===== src/rtl/uart_rx_fifo.sv =====
// uart_rx_fifo: 8N1 serial receiver with a 16x-oversampling tick, feeding a
// first-word-fall-through byte FIFO that the processor drains.
//
// Ports:
//   clk                 - system clock, rising edge
//   reset_n             - asynchronous active-low reset
//   serial_in           - asynchronous serial line, idles high
//   en_16_x_baud        - one-clk tick at 16x the baud rate
//   read_buffer         - pop one byte (ignored while the FIFO is empty)
//   data_out            - oldest FIFO byte; holds its last value when empty
//   buffer_data_present - FIFO count > 0
//   buffer_half_full    - FIFO count >= depth/2
//   buffer_full         - FIFO count == depth
//   framing_error       - one-clk pulse: stop bit sampled low, byte discarded
//   overflow            - one-clk pulse: byte dropped because the FIFO was full
module uart_rx_fifo #(
  parameter int unsigned FIFO_AW = 4
) (
  input  logic       clk,
  input  logic       reset_n,
  input  logic       serial_in,
  input  logic       en_16_x_baud,
  input  logic       read_buffer,
  output logic [7:0] data_out,
  output logic       buffer_data_present,
  output logic       buffer_half_full,
  output logic       buffer_full,
  output logic       framing_error,
  output logic       overflow
);

  localparam int unsigned Depth = 2 ** FIFO_AW;
  localparam logic [FIFO_AW:0]   DepthCnt = (FIFO_AW + 1)'(Depth);
  localparam logic [FIFO_AW:0]   HalfCnt  = (FIFO_AW + 1)'(Depth / 2);
  localparam logic [FIFO_AW:0]   CntOne   = (FIFO_AW + 1)'(1);
  localparam logic [FIFO_AW-1:0] PtrOne   = FIFO_AW'(1);

  typedef enum logic [1:0] {StIdle, StStart, StData, StStop} state_e;

  // Two-flop synchroniser; only the second stage is used.
  logic sync_q, rx_s;

  always_ff @(posedge clk or negedge reset_n) begin
    if (!reset_n) begin
      sync_q <= 1'b1;
      rx_s   <= 1'b1;
    end else begin
      sync_q <= serial_in;
      rx_s   <= sync_q;
    end
  end

  // Receive FSM
  state_e     state_q, state_d;
  logic [3:0] tick_cnt_q, tick_cnt_d;
  logic [2:0] bit_idx_q, bit_idx_d;
  logic [7:0] shift_q, shift_d;
  logic       wr_req, fe_set;

  always_ff @(posedge clk or negedge reset_n) begin
    if (!reset_n) begin
      state_q    <= StIdle;
      tick_cnt_q <= 4'd0;
      bit_idx_q  <= 3'd0;
      shift_q    <= 8'h00;
    end else begin
      state_q    <= state_d;
      tick_cnt_q <= tick_cnt_d;
      bit_idx_q  <= bit_idx_d;
      shift_q    <= shift_d;
    end
  end

  always_comb begin
    state_d    = state_q;
    tick_cnt_d = tick_cnt_q;
    bit_idx_d  = bit_idx_q;
    shift_d    = shift_q;
    wr_req     = 1'b0;
    fe_set     = 1'b0;
    if (en_16_x_baud) begin
      tick_cnt_d = tick_cnt_q + 4'd1;
      unique case (state_q)
        StIdle: begin
          if (!rx_s) begin
            state_d    = StStart;
            tick_cnt_d = 4'd0;
          end
        end
        StStart: begin
          // Mid start bit: a high line here was only a glitch.
          if (tick_cnt_q == 4'd7) begin
            if (!rx_s) begin
              state_d    = StData;
              tick_cnt_d = 4'd0;
              bit_idx_d  = 3'd0;
            end else begin
              state_d = StIdle;
            end
          end
        end
        StData: begin
          if (tick_cnt_q == 4'd15) begin
            shift_d   = {rx_s, shift_q[7:1]};
            bit_idx_d = bit_idx_q + 3'd1;
            if (bit_idx_q == 3'd7) state_d = StStop;
          end
        end
        StStop: begin
          if (tick_cnt_q == 4'd15) begin
            if (rx_s) wr_req = 1'b1;
            else      fe_set = 1'b1;
            state_d = StIdle;
          end
        end
        default: state_d = StIdle;
      endcase
    end
  end

  // FIFO
  logic [7:0]         mem [Depth];
  logic [FIFO_AW-1:0] wr_ptr_q, rd_ptr_q, rd_ptr_inc;
  logic [FIFO_AW:0]   count_q, count_d;
  logic [7:0]         data_q, data_d;
  logic               rd_en, wr_en, ovf_set;
  logic               fe_q, ovf_q;

  assign rd_en      = read_buffer && (count_q != '0);
  // A full FIFO still accepts a write when a pop frees a slot in the same cycle.
  assign wr_en      = wr_req && ((count_q != DepthCnt) || rd_en);
  assign ovf_set    = wr_req && !wr_en;
  assign rd_ptr_inc = rd_ptr_q + PtrOne;

  always_ff @(posedge clk) begin
    if (wr_en) mem[wr_ptr_q] <= shift_q;
  end

  always_comb begin
    count_d = count_q;
    data_d  = data_q;
    if (wr_en && !rd_en) count_d = count_q + CntOne;
    if (rd_en && !wr_en) count_d = count_q - CntOne;
    // Registered fall-through head: pick what becomes the oldest byte.
    if (rd_en) begin
      if (count_q != CntOne) data_d = mem[rd_ptr_inc];
      else if (wr_en)        data_d = shift_q;
    end else if (wr_en && (count_q == '0)) begin
      data_d = shift_q;
    end
  end

  always_ff @(posedge clk or negedge reset_n) begin
    if (!reset_n) begin
      wr_ptr_q <= '0;
      rd_ptr_q <= '0;
      count_q  <= '0;
      data_q   <= 8'h00;
      fe_q     <= 1'b0;
      ovf_q    <= 1'b0;
    end else begin
      if (wr_en) wr_ptr_q <= wr_ptr_q + PtrOne;
      if (rd_en) rd_ptr_q <= rd_ptr_inc;
      count_q <= count_d;
      data_q  <= data_d;
      fe_q    <= fe_set;
      ovf_q   <= ovf_set;
    end
  end

  assign data_out            = data_q;
  assign buffer_data_present = (count_q != '0);
  assign buffer_half_full    = (count_q >= HalfCnt);
  assign buffer_full         = (count_q == DepthCnt);
  assign framing_error       = fe_q;
  assign overflow            = ovf_q;

endmodule


===== config.mk =====
export PLATFORM = ihp-sg13g2
export DESIGN_NAME = uart_rx_fifo
export DESIGN_NICKNAME = d
export VERILOG_FILES = /design/src/rtl/uart_rx_fifo.sv
export SDC_FILE = /design/constraint.sdc
export NUM_CORES = 1
export LEC_CHECK = 0
export BUFFER_PORTS_ARGS = -buffer_cell sg13g2_buf_2
export CORE_ASPECT_RATIO = 0.9
export CORE_MARGIN = 30
export CORE_UTILIZATION = 55
export DETAILED_ROUTE_END_ITERATION = 7
export GPL_ROUTABILITY_DRIVEN = 1
export PLACE_DENSITY_LB_ADDON = 0.05
export SETUP_SLACK_MARGIN = 0.5
export SYNTH_ARGS = -nofsm -noshare
export SYNTH_HDL_FRONTEND = slang
export SYNTH_SLANG_ARGS = --single-unit
export TNS_END_PERCENT = 20

===== constraint.sdc =====
create_clock -name clk -period 4.2 [get_ports clk]
set_input_delay 0.21 -clock clk [delete_from_list [all_inputs] [get_ports clk]]
set_output_delay 0.21 -clock clk [all_outputs]
set_load 0.02 [all_outputs]

# After elaboration in Yosys (flattened, before gate mapping)
# Memory sizes are Yosys's and may differ from the RTL's.
# Index checks and enable logic that the tools add are counted.
totals:
  regBits: 42
  mem_bits_rw: 128
  wordCells: 85
  memories: 1
op_classes:
  addsub: 6
  magnitude_cmp: 1
  n_eq_ne: 16
  n_mux: 30
  n_reduce_logical: 19
memory_table:
  columns: ["name", "words", "width", "rd", "rd_clocked_by_memory_dff", "wr", "line", "rtl"]
  rows:
  - ["mem", 16, 8, 1, 0, 1, "122", "logic [7:0] mem [Depth];"]
op_table:
  columns: ["operator", "n"]
  rows:
  - ["$mux W8", 4]
  - ["$add A4 B1 Y4 const B", 3]
  - ["$mux W2", 6]
  - ["$ne A2 B2 Y1 const B", 6]
  - ["$mux W1", 10]
  - ["$mux W5", 2]
  - ["$mux W3", 3]
  - ["$mux W4", 2]
  - ["$pmux W2 S4", 1]
  - ["$pmux W4 S2", 1]
  - ["$logic_and A1 B1 Y1", 6]
  - ["$pmux W3 S2", 1]
  - ["$reduce_and A6 Y1", 1]
  - ["$reduce_bool A2 Y1", 3]
  - ["$add A5 B1 Y5 const B", 1]
  - ["$eq A5 B5 Y1 const B", 1]
  - ["$ge A5 B4 Y1 const B", 1]
  - ["$logic_not A5 Y1", 1]
  - ["$ne A5 B1 Y1 const B", 1]
  - ["$ne A5 B5 Y1 const B", 1]
  - ["$reduce_and A5 Y1", 1]
  - ["$reduce_bool A5 Y1", 1]
  - ["$sub A5 B1 Y5 const B", 1]
  - ["$eq A2 B2 Y1 const B", 2]
  - ["other kinds (11)", 12]

# Depth between registers and ports, before layout
# Gate-level depths: netlist of run 1.
logic_depth:
  word_depth: 8
  ltp_mapped: 9

# Worst setup path before layout of run 1
# OpenSTA, ideal clock, no wires.
synth_path:
  path_kind: "register to register"
  startpoint: "register tick_cnt_q[1]"
  endpoint: "memory mem[13][0]"
  setup_time_ps: 122
  arrival_ps: 1212
  required_ps: 4078
  slack_ps: 2865
  stages_incl_launch_ff: 8
  path_buffers: 2
  synth_period_minus_slack_ps: 1335
  cell_sequence: "dfrbpq_1 > buf_16 > and4_2 > nand2b_2 > or4_2 > nor4_2 > buf_8 > mux2_1"
synth_between:
  elab_chain_cells: 7
synth_lines:
  columns: ["element", "line", "rtl"]
  rows:
  - ["start: declaration", "55", "logic [3:0] tick_cnt_q, tick_cnt_d;"]
  - ["start signal: assignment", "68", "tick_cnt_q <= tick_cnt_d;"]
  - ["$eq A4 B4 Y1", "110", "if (tick_cnt_q == 4'd15) begin"]
  - ["$mux W1", "110", null]
  - ["$mux W1", "83", "unique case (state_q)"]
  - ["$mux W1", "81", "if (en_16_x_baud) begin"]
  - ["$logic_and A1 B1 Y1", "131", "assign wr_en = wr_req && ((count_q != DepthCnt) || rd_en);"]
  - ["$mux W1", "136", "if (wr_en) mem[wr_ptr_q] <= shift_q;"]
  - ["$mux W1 (not written as such)", "136", null]
  - ["end: declaration", "122", null]
# No other way between the ends.

# Worst setup path after layout of run 1
layout_path:
  startpoint: "register state_q[1]"
  endpoint: "memory mem[14][1]"
layout_between:
  elab_chain_cells: 6
layout_lines:
  columns: ["element", "line", "rtl"]
  rows:
  - ["start: declaration", "54", "state_e state_q, state_d;"]
  - ["start signal: assignment", "62", "state_q <= StIdle;"]
  - ["start signal: assignment", "67", "state_q <= state_d;"]
  - ["$eq A2 B2 Y1", "83", null]
  - ["$mux W1", "83", null]
  - ["$mux W1", "81", null]
  - ["$logic_and A1 B1 Y1", "131", null]
  - ["$mux W1", "136", null]
  - ["$mux W1 (not written as such)", "136", null]
# No other way between the ends.

==> impl_metrics.ini, run 1 <==
[status]
outcome = finished with violations
violations = max-fanout violations

[global_routing]
grt_first_pass_wirelength_mm = 41.0
antenna_found_initial = 0
grtUsageTotal = 0.0687
grt_overflow_total = 0
grt_max_degree = 17
grt_pass1_vias = 5908

[synthesis]
yosysWarnings = 1
synth_top_area_cell = dfrbpq_1
ys.flop_type = dfrbpq_1
yosysSeqAreaShare = 0.542
synth-seq-cells = 170
syn_inst = 717
yosys-top-cells-count = dfrbpq_1, mux2_1, buf_1, o21ai_1, nand2_1
synth_top_area_frac = 0.542
avgSynthCellArea_sq_um = 21.4
netlist_area_sq_mm = 0.0154
netlist_top_cells_area = dfrbpq_1, mux2_1, o21ai_1
yosysMostFrequentCell = dfrbpq_1
ys_types = 38

[routing]
drc = 0
drt_iter0_drc = 250
metal2Wirelength_mm = 14.2
routedWlPerCell_um = 29.4
metal3_length_mm = 11.8
routed_wl_mm = 26.5
drtAntennaViolNets = 0
via_count = 5672
metal4_length_um = 386
first_pass_iters = 4
via_per_inst = 6.29

[sta]
finalHoldViolations = 0
worst_slew_pin_slew_ns = 0.563
drv_slew = 0
fin_setup_tns_ns = 0
fin_crit_sh = 0.411
timing.fmax_mhz = 579
fin_worst_skew_ns = 0.0190
drv_fanout = 1
setup_viol = 0
slew_headroom = 0.776
finalCriticalPeriod_ns = 1.73
timing.hold.ws_ns = 0.0373
rsz0062_at_grt = no

[placement]
place_congestion = 0.472
hpwl_mm = 19.6
place_area_sq_mm = 0.0160
port_buffers = 17

[clocking]
cts-root-buf = buf_8
numCtsBuffers = 49
post-cts-setup-buffers = 0
htreeDepth = 5
cts_tree = done
cts.clk_slew.worst_paths_ns = 0.02
cts.sinks = 170
cts_resized = 0
clk_path_buf_depth = 3
worstSkewPairLatency_ns = 0.38

[layout]
diodes = 0
area_delta_synth_final_pct = 14.3
nets = 899
drive_gt1_frac = 0.0887
final_core_util = 0.644
stdcell_area_sq_mm = 0.0175

[floorplan]
core_sq_mm = 0.0272
taps = 0
die_y_um = 219
io_pins = 18
start_util = 0.564
rows = 41
die_x_um = 236
die-area_sq_mm = 0.0516

[setup_path]
cp_slowest_stage_delay_ns = 0.45
cp_max_fo = 8
slowest_stage = nor2b_1
cp-start-kind = flip-flop
crit_chain = nand2_1 > nand2b_2 > or4_2 > nor2b_1 > mux2_1
crit_type = reg2reg
worst_ep_required_time_ns = 4.45
cp.arrival_ns = 1.98
end_kind = flip-flop

[hold_path]
hold_class = in2async

[power]
sw_frac_of_total = 0.227
p_comb_frac = 0.169
p_leak_nw = 719
p_seq_frac = 0.494
internal_power_w = 0.00382
switching_power_w = 0.00112
clkPwrFrac = 0.337
ir_drop_mv = 9.41
p_per_area_mw_per_mm2 = 281

[run]
cap_violations = 0
power groups by stage:
| stage | Clock (W) | Combinational [W] | Sequential (W) |
|---|---|---|---|
| 2_1_floorplan | 0 | 0.000689 | 0.00242 |
| 3_3_place_gp | 0 | 0.000802 | 0.00245 |
| 3_5_place_dp | 0 | 0.000822 | 0.00245 |
| 4_1_cts | 0.00168 | 0.000828 | 0.00244 |
| 5_1_grt | 0.00175 | 0.000910 | 0.00245 |
| 6_report | 0.00166 | 0.000836 | 0.00244 |
state kept, by name, indices dropped and copies added, names as in the netlist:
name and flops:
mem 128, data_out 8, shift_q 8, count_q 5
rd_ptr_q 4, tick_cnt_q 4, wr_ptr_q 4, bit_idx_q 3
state_q 2, framing_error 1, overflow 1, rx_s 1
sync_q 1
placed cells by master, fill, tap and decap left out:
| cell type | instances |
|---|---|
| a21oi_1 | 26 |
| a21oi_2 | 1 |
| and4_2 | 1 |
| nor4_1 | 3 |
| nand2_1 | 31 |
| nor3_1 | 11 |
| dfrbpq_1 | 170 |
| nand4_1 | 4 |
| a221oi_1 | 22 |
| mux2_1 | 167 |
| buf_8 | 33 |
| or2_1 | 2 |
| nor2b_1 | 8 |
| inv_1 | 32 |
| buf_2 | 17 |
| and2_1 | 6 |
| or3_1 | 1 |
| xor2_1 | 3 |
| nor2b_2 | 1 |
| nor4_2 | 4 |
| or4_1 | 1 |
| buf_16 | 16 |
| nand3_1 | 6 |
| xnor2_1 | 11 |
| nand3b_1 | 21 |
| buf_1 | 57 |
| a21o_1 | 25 |
| and3_1 | 1 |
| a22oi_1 | 22 |
| tiehi | 128 |
| nor3_2 | 1 |
| nand2b_2 | 2 |
| o21ai_1 | 36 |
| nor2_1 | 15 |
| dlygate4sd3_1 | 1 |
| or4_2 | 1 |
| nor2_2 | 3 |
| nand2b_1 | 12 |
worst paths after layout:
path                              from     endpoint  slack, ns  depth (start not counted)
setup / recovery            state_q[1]   mem[14][1]       2.47                          5
hold / removal                 reset_n       sync_q       0.04                          1
setup reg to reg            state_q[1]   mem[14][1]       2.47                          5
hold reg to reg                 sync_q         rx_s       0.19                          0
max in group asynchronous      reset_n  data_out[5]       3.60                          3
min in group clk           read_buffer   count_q[4]       0.06                          2
final cells by class:
type,instances,area [sq um]
Inverter,22,120
Tie cell,128,929
Multi-Input combinational cell,448,6020
Clock buffer,49,1500
Sequential cell,170,8330
Fill cell,1282,9690
Timing Repair Buffer,75,584
Clock inverter,10,54.4
metal layers:
metal,up-vias,track usage,part of all wire
Metal4,5,0,0.015
Metal1,2914,-,-
Metal2,2676,0.167,0.54
Metal5,-,0,0.0025
Metal3,77,0.113,0.44
worst max-delay path: cells and delay by family (launching register included):
kind | cells | cell delay, ns
flip-flops | 1 | 0.26
AND/OR/NAND/NOR | 4 | 1.09
multiplexers | 1 | 0.26
cells by family (layout without fill, tap and decap cells):
group / after synthesis / count (layout) / synth area share
XOR/XNOR: 14 / 14 / 0.0132
flip-flops: 170 / 170 / 0.542
buffers and inverters: 98 / 156 / 0.0649
other: 1 / 128 / 0.000473
AND/OR/NAND/NOR: 135 / 135 / 0.0870
AO/OA/AOI/OAI: 132 / 132 / 0.0946
multiplexers: 167 / 167 / 0.197
metrics by stage:
step | setup slack [ns] | cells | total power (W)
after floorplan | 2.87 | 844 | 0.00311
after global placement | 2.49 | 842 | 0.00325
after detailed placement | 2.46 | 842 | 0.00328
after CTS | 2.47 | 902 | 0.00494
after global routing | 2.35 | 902 | 0.00511
final | 2.47 | 902 | 0.00494
timing repair:
action,in CTS,in global routing
hold buffers,1,0
setup endpoints to repair,0,0
hold endpoints to repair,1,0
No activity file was read; power rests on OpenSTA's default activity.
==> inputs of run 2 (changes only) <==
==> constraint.sdc (replaced) <==
create_clock -name clk -period 1.7 [get_ports clk]
set_input_delay 0.085 -clock clk [delete_from_list [all_inputs] [get_ports clk]]
set_output_delay 0.085 -clock clk [all_outputs]
set_load 0.02 [all_outputs]
==> run 2 against run 1 <==
Flip-flop and latch count unchanged. Final area increased by 5.2%. Core utilization increased by 3.3 points. Critical path type unchanged. The flow still finishes with violations (max-fanout violations). First-iteration DRC count increased by 9.6%.
==> impl_metrics.ini, run 2 (same netlist as run 1, synthesis figures left out) <==
[routing]
routedWlPerCell_um = 29.6
drt_iter0_drc = 274
routed_wl_mm = 28.6
metal4_length_um = 973
first_pass_iters = 5
via_per_inst = 6.12
via_count = 5927
drtAntennaViolNets = 0
metal2Wirelength_mm = 15.3
metal3_length_mm = 12.3
drc = 0

[sta]
finalHoldViolations = 0
worst_slew_pin_slew_ns = 0.279
fin_setup_tns_ns = 0
setup_viol = 0
fin_crit_sh = 0.804
slew_headroom = 0.889
rsz0062_at_grt = yes
fin_worst_skew_ns = 0.0133
timing.fmax_mhz = 731
drv_fanout = 1
finalCriticalPeriod_ns = 1.37
drv_slew = 0
timing.hold.ws_ns = 0.0552

[clocking]
cts.sinks = 170
numCtsBuffers = 49
worstSkewPairLatency_ns = 0.37
cts_tree = done
htreeDepth = 5
clk_path_buf_depth = 3
cts.clk_slew.worst_paths_ns = 0.03
cts-root-buf = buf_8

[layout]
nets = 964
fillers = 1233
seq_area_sq_mm = 0.00834
drive_gt1_frac = 0.151
final_common_cell = mux2_1
multi_input_area_sq_mm = 0.00610
final_cell_mix = mux2_1, dfrbpq_1, tiehi, buf_1, buf_8
regMostFlops = mem
final-instance-count-excl-fill = 968
area_delta_synth_final_pct = 20.2
diodes = 0
largest_reg_flops = 128

[placement]
port_buffers = 17
place_congestion = 0.474
dp.cells = 875
hpwl_mm = 20.5

[status]
violations = max-fanout violations
outcome = finished with violations

[setup_path]
r2r_end = mem[13][5]
critical-path-top-delay-family = simple AND/OR/NAND/NOR gates
cp.depth = 7
cp_common_cell = buf_8
cp_slowest_stage_delay_ns = 0.25
reg2regPathDepth = 7
slowest_stage = or4_2
r2r_setup_slack_ns = 0.33
crit_type = reg2reg
crit_chain = and4_2 > nand2b_2 > or4_2 > buf_8 > nor4_2 > buf_8 > mux2_1
crit_end = mem[13][5]
path_buf_inv = 2
r2r_start = tick_cnt_q[0]
cp_max_fo = 8
end_kind = flip-flop
cp-start-kind = flip-flop
crit_start = tick_cnt_q[0]
worst_ep_required_time_ns = 1.95
cp.arrival_ns = 1.61

[floorplan]
io_pins = 18
taps = 0
die_y_um = 219
start_util = 0.564
die-area_sq_mm = 0.0516
rows = 41
die_x_um = 236
core_sq_mm = 0.0272

[global_routing]
grt_first_pass_wirelength_mm = 43.4
grtUsageTotal = 0.0735
grt_overflow_total = 0
antenna_found_initial = 0
grt_max_degree = 17
grt_pass1_vias = 6145

[hold_path]
hold_class = in2reg
hold_depth = 4

[power]
p_leak_nw = 679
p_per_area_mw_per_mm2 = 680
ir_drop_mv = 8.80

[run]
cap_violations = 0
## run 2: cell type report
cell class | instances | share of cell area
flip-flops and latches | 170 | 0.452
inverters | 22 | 0.00659
clock buffers | 50 | 0.0819
tie cells | 128 | 0.0503
clock inverters | 10 | 0.00295
multi-input cells | 448 | 0.331
repair buffers | 140 | 0.0756
## run 2: repair_timing
action                                 in CTS  in global routing
setup buffers                              19                 10
setup endpoints to repair                 153                160
hold buffers                                4                  0
pin swaps                                   7                 11
gates resized for setup                    22                 35
endpoints found under the hold margin       7                  0
## run 2: per-stage QoR
step / utilization / setup slack (ns) / total power [W] / area, sq um
after global placement: 0.597 / 0.149 / 0.00819 / 16300
after detailed placement: 0.597 / 0.105 / 0.00824 / 16300
after CTS: 0.668 / 0.315 / 0.0124 / 18200
final: 0.678 / 0.333 / 0.0125 / 18500
after global routing: 0.678 / 0.272 / 0.0130 / 18500
after floorplan: - / 0.391 / 0.00769 / 16300
## run 2: where the power goes
| group | switching, W | internal (W) | total, W |
|---|---|---|---|
| clock network | 0.00130 | 0.00281 | 0.00412 |
| logic | 0.00139 | 0.00105 | 0.00244 |
| registers | 0.000175 | 0.00582 | 0.00599 |
| total | 0.00287 | 0.00968 | 0.0125 |
## run 2: worst register-to-register path, delay by kind of cell (launching register included)
family | cells | stage delay (ns)
DFF | 1 | 0.18
muxes | 1 | 0.16
buffers and inverters | 2 | 0.23
and+or+nand+nor | 4 | 0.68
## run 2: worst min path at each step
stage	startpoint	to	slack, ns
after detailed placement	sync_q	rx_s	0.19
after CTS	read_buffer	count_q[1]	0.02
final	read_buffer	count_q[1]	0.06
after global routing	read_buffer	count_q[1]	0.02
after floorplan	serial_in	sync_q	0.14
after global placement	sync_q	rx_s	0.19
## run 2: metal layers
| layer | GRT usage | vias to the layer above | share of wire |
|---|---|---|---|
| Metal5 | 0 | - | 0 |
| Metal1 | - | 3057 | - |
| Metal4 | 0.00226 | 0 | 0.034 |
| Metal3 | 0.118 | 159 | 0.43 |
| Metal2 | 0.180 | 2711 | 0.53 |
==> inputs of run 3 (changes only) <==
--- a/config.mk
+++ b/config.mk
@@ -5,6 +5,7 @@
 export SDC_FILE = /design/constraint.sdc
 export NUM_CORES = 1
 export LEC_CHECK = 0
+export ABC_AREA = 1
 export BUFFER_PORTS_ARGS = -buffer_cell sg13g2_buf_2
 export CORE_ASPECT_RATIO = 0.9
 export CORE_MARGIN = 30
==> constraint.sdc (replaced) <==
create_clock -name clk -period 1.1 [get_ports clk]
set_input_delay 0.055 -clock clk [delete_from_list [all_inputs] [get_ports clk]]
set_output_delay 0.055 -clock clk [all_outputs]
set_load 0.02 [all_outputs]
==> run 3 against run 2 <==
Clock power is 55% higher. Critical path depth rose by 3. Global-route usage rose by 0.84 points. Critical path type unchanged. Sequential share of layout area shrank 5.8 points. First-iteration DRC count rose by 64%. Die area up 4.7%. Via count increased by 36%. Cell count rose by 55%. Maximum frequency is 1.0% higher. The flow finishes with violations (negative hold slack, max-fanout violations, negative setup slack). Clock skew decreased by 0.0081 ns. Core utilization increased by 4.4 points. Clock-buffer cell count did not move.
==> impl_metrics.ini, run 3 <==
[synthesis]
yosysSeqAreaShare = 0.510
netlist_area_sq_mm = 0.0163
avgSynthCellArea_sq_um = 14.5
syn_inst = 1130
yosysMostFrequentCell = nand2_1
netlist_top_cells_area = dfrbpq_1, nand2_1, o21ai_1
synth_top_area_frac = 0.510
yosys-top-cells-count = nand2_1, dfrbpq_1, inv_1
ys.flop_type = dfrbpq_1
yosysWarnings = 1
synth-seq-cells = 170
ys_types = 29
synth_top_area_cell = dfrbpq_1

[setup_path]
crit_type = reg2reg
critical-path-top-delay-family = simple AND/OR/NAND/NOR gates
path_buf_inv = 2
cp_max_fo = 8
r2r_start = tick_cnt_q[0]
slowest_stage = dfrbpq_2
end_kind = flip-flop
cp_common_cell = nand2_2
crit_start = tick_cnt_q[0]
crit_chain = nand2_2 > nor3_2 > nand3_1 > buf_2 > nor2_2 > nand2_2 > nor2_2 > buf_8 > nand2_2 > o21ai_1
worst_ep_required_time_ns = 1.33
reg2regPathDepth = 10
cp_slowest_stage_delay_ns = 0.19
cp.arrival_ns = 1.58
cp.depth = 10
cp-start-kind = flip-flop

[clocking]
worstSkewPairLatency_ns = 0.37
clk_path_buf_depth = 3
numCtsBuffers = 49
hold_buffers = 3
htreeDepth = 5
cts.clk_slew.worst_paths_ns = 0.03
cts-root-buf = buf_8
cts.sinks = 170
cts_tree = done

[layout]
final_core_util = 0.721
final_cell_mix = nand2_1, dfrbpq_1, buf_1, tiehi, inv_1
final_common_cell = nand2_1
multi_input_area_sq_mm = 0.00670
nets = 1493
fillers = 1397
area_delta_synth_final_pct = 29.9
stdcell_area_sq_mm = 0.0212
diodes = 0
drive_gt1_frac = 0.205
seq_area_sq_mm = 0.00835
regMostFlops = mem
largest_reg_flops = 128

[sta]
setup_viol = 152
fin_worst_skew_ns = 0.00520
slew_headroom = 0.882
drv_fanout = 1
fin_ws_ns = -0.253
worst_slew_pin_slew_ns = 0.295
drv_slew = 0
finalCriticalPeriod_ns = 1.35
timing.fmax_mhz = 739
timing.hold.ws_ns = -0.0157
finalHoldViolations = 1
fin_crit_sh = 1.23
rsz0062_at_grt = yes

[routing]
drtAntennaViolNets = 0
drc = 0
routed_wl_mm = 33.5
via_count = 8074
routedWlPerCell_um = 22.3
drt_iter0_drc = 449
first_pass_iters = 5
via_per_inst = 5.39

[power]
ir_drop_mv = 49.9
p_comb_frac = 0.280
switching_power_w = 0.00594
p_leak_nw = 660
internal_power_w = 0.0158
clkPwrFrac = 0.294
p_per_area_mw_per_mm2 = 1020
sw_frac_of_total = 0.273
p_seq_frac = 0.426

[floorplan]
rows = 43
taps = 0
die_y_um = 223
core_sq_mm = 0.0294
io_pins = 18
start_util = 0.555
die-area_sq_mm = 0.0540
die_x_um = 242

[global_routing]
grt_pass1_vias = 8217
grtUsageTotal = 0.0819
grt_max_degree = 17
antenna_found_initial = 0
grt_overflow_total = 0
grt_first_pass_wirelength_mm = 52.6

[placement]
place_congestion = 0.498
place_area_sq_mm = 0.0186
port_buffers = 17
place_ws_ns = -0.346
hpwl_mm = 24.7

[hold_path]
hold_class = in2reg
hold_depth = 5
worstHoldStart = read_buffer

[run]
cap_violations = 0

[status]
violations = negative hold slack, max-fanout violations, negative setup slack
outcome = finished with violations
-- run 3: cell count changes after synthesis, moves of 24 or more --
cell	before	now
mux2_1	167	0
inv_1	22	106
nor2_1	15	63
o21ai_1	36	95
nand2_1	31	358
nand4_1	4	58
a21o_1	25	1
nand3_1	6	83
-- run 3: final timing paths --
path	to	slack [ns]
worst max-delay path	mem[4][2]	-0.25
worst min-delay path	overflow	-0.02
worst max register to register	mem[4][2]	-0.25
worst min register to register	rx_s	0.19
max in group asynchronous	data_out[7]	0.55
min in group asynchronous	sync_q	0.02
-- run 3: area by class of cell --
class / instances / area share
Clock inverter: 10 / 0.00257
Timing Repair Buffer: 267 / 0.143
Inverter: 109 / 0.0291
Sequential cell: 170 / 0.394
Tie cell: 128 / 0.0438
Clock buffer: 50 / 0.0713
Multi-Input combinational cell: 763 / 0.316
-- run 3: metal layers --
metal   wire length, um  GRT usage
Metal5                1          0
Metal4              731          0
Metal3            15300      0.140
Metal2            17400      0.192
-- run 3: power groups by stage --
stage	Clock, W	Combinational, W	Sequential [W]
4_1_cts	0.00641	0.00587	0.00925
6_report	0.00639	0.00608	0.00927
2_1_floorplan	0	0.00323	0.00914
3_3_place_gp	0	0.00545	0.00924
5_1_grt	0.00668	0.00671	0.00933
3_5_place_dp	0	0.00551	0.00925
-- run 3: kinds of logic after synthesis --
kind of cell | count (synthesis) | share of synthesized area
simple gates | 627 | 0.314
buf+inv | 196 | 0.0963
flops | 170 | 0.510
compound gates | 127 | 0.0716
xor+xnor | 9 | 0.00800
other cells | 1 | 0.000444
-- run 3: worst reg2reg max path, stage by stage, from the launching register on --
cell,delay (ns)
dfrbpq_2,0.19
nand2_2,0.06
nor3_2,0.08
nand3_1,0.10
buf_2,0.11
nor2_2,0.11
nand2_2,0.15
nor2_2,0.18
buf_8,0.13
nand2_2,0.04
o21ai_1,0.06
-- run 3: stage by stage --
| stage | std cells | power [W] | TNS (ns) |
|---|---|---|---|
| 6_report | 1497 | 0.0217 | -27.52 |
| 5_1_grt | 1497 | 0.0227 | -38.48 |
| 4_1_cts | 1480 | 0.0215 | -24.49 |
| 3_5_place_dp | 1400 | 0.0148 | -33.72 |
| 3_3_place_gp | 1400 | 0.0147 | -29.09 |
| 2_1_floorplan | 1257 | 0.0124 | -12.74 |
-- run 3: what timing repair did --
action,CTS,global route
endpoints found under the setup margin,181,189
hold endpoints to repair,6,1
setup buffers,17,17
pin swaps,18,19
gates resized for setup,80,69
cloned,0,0
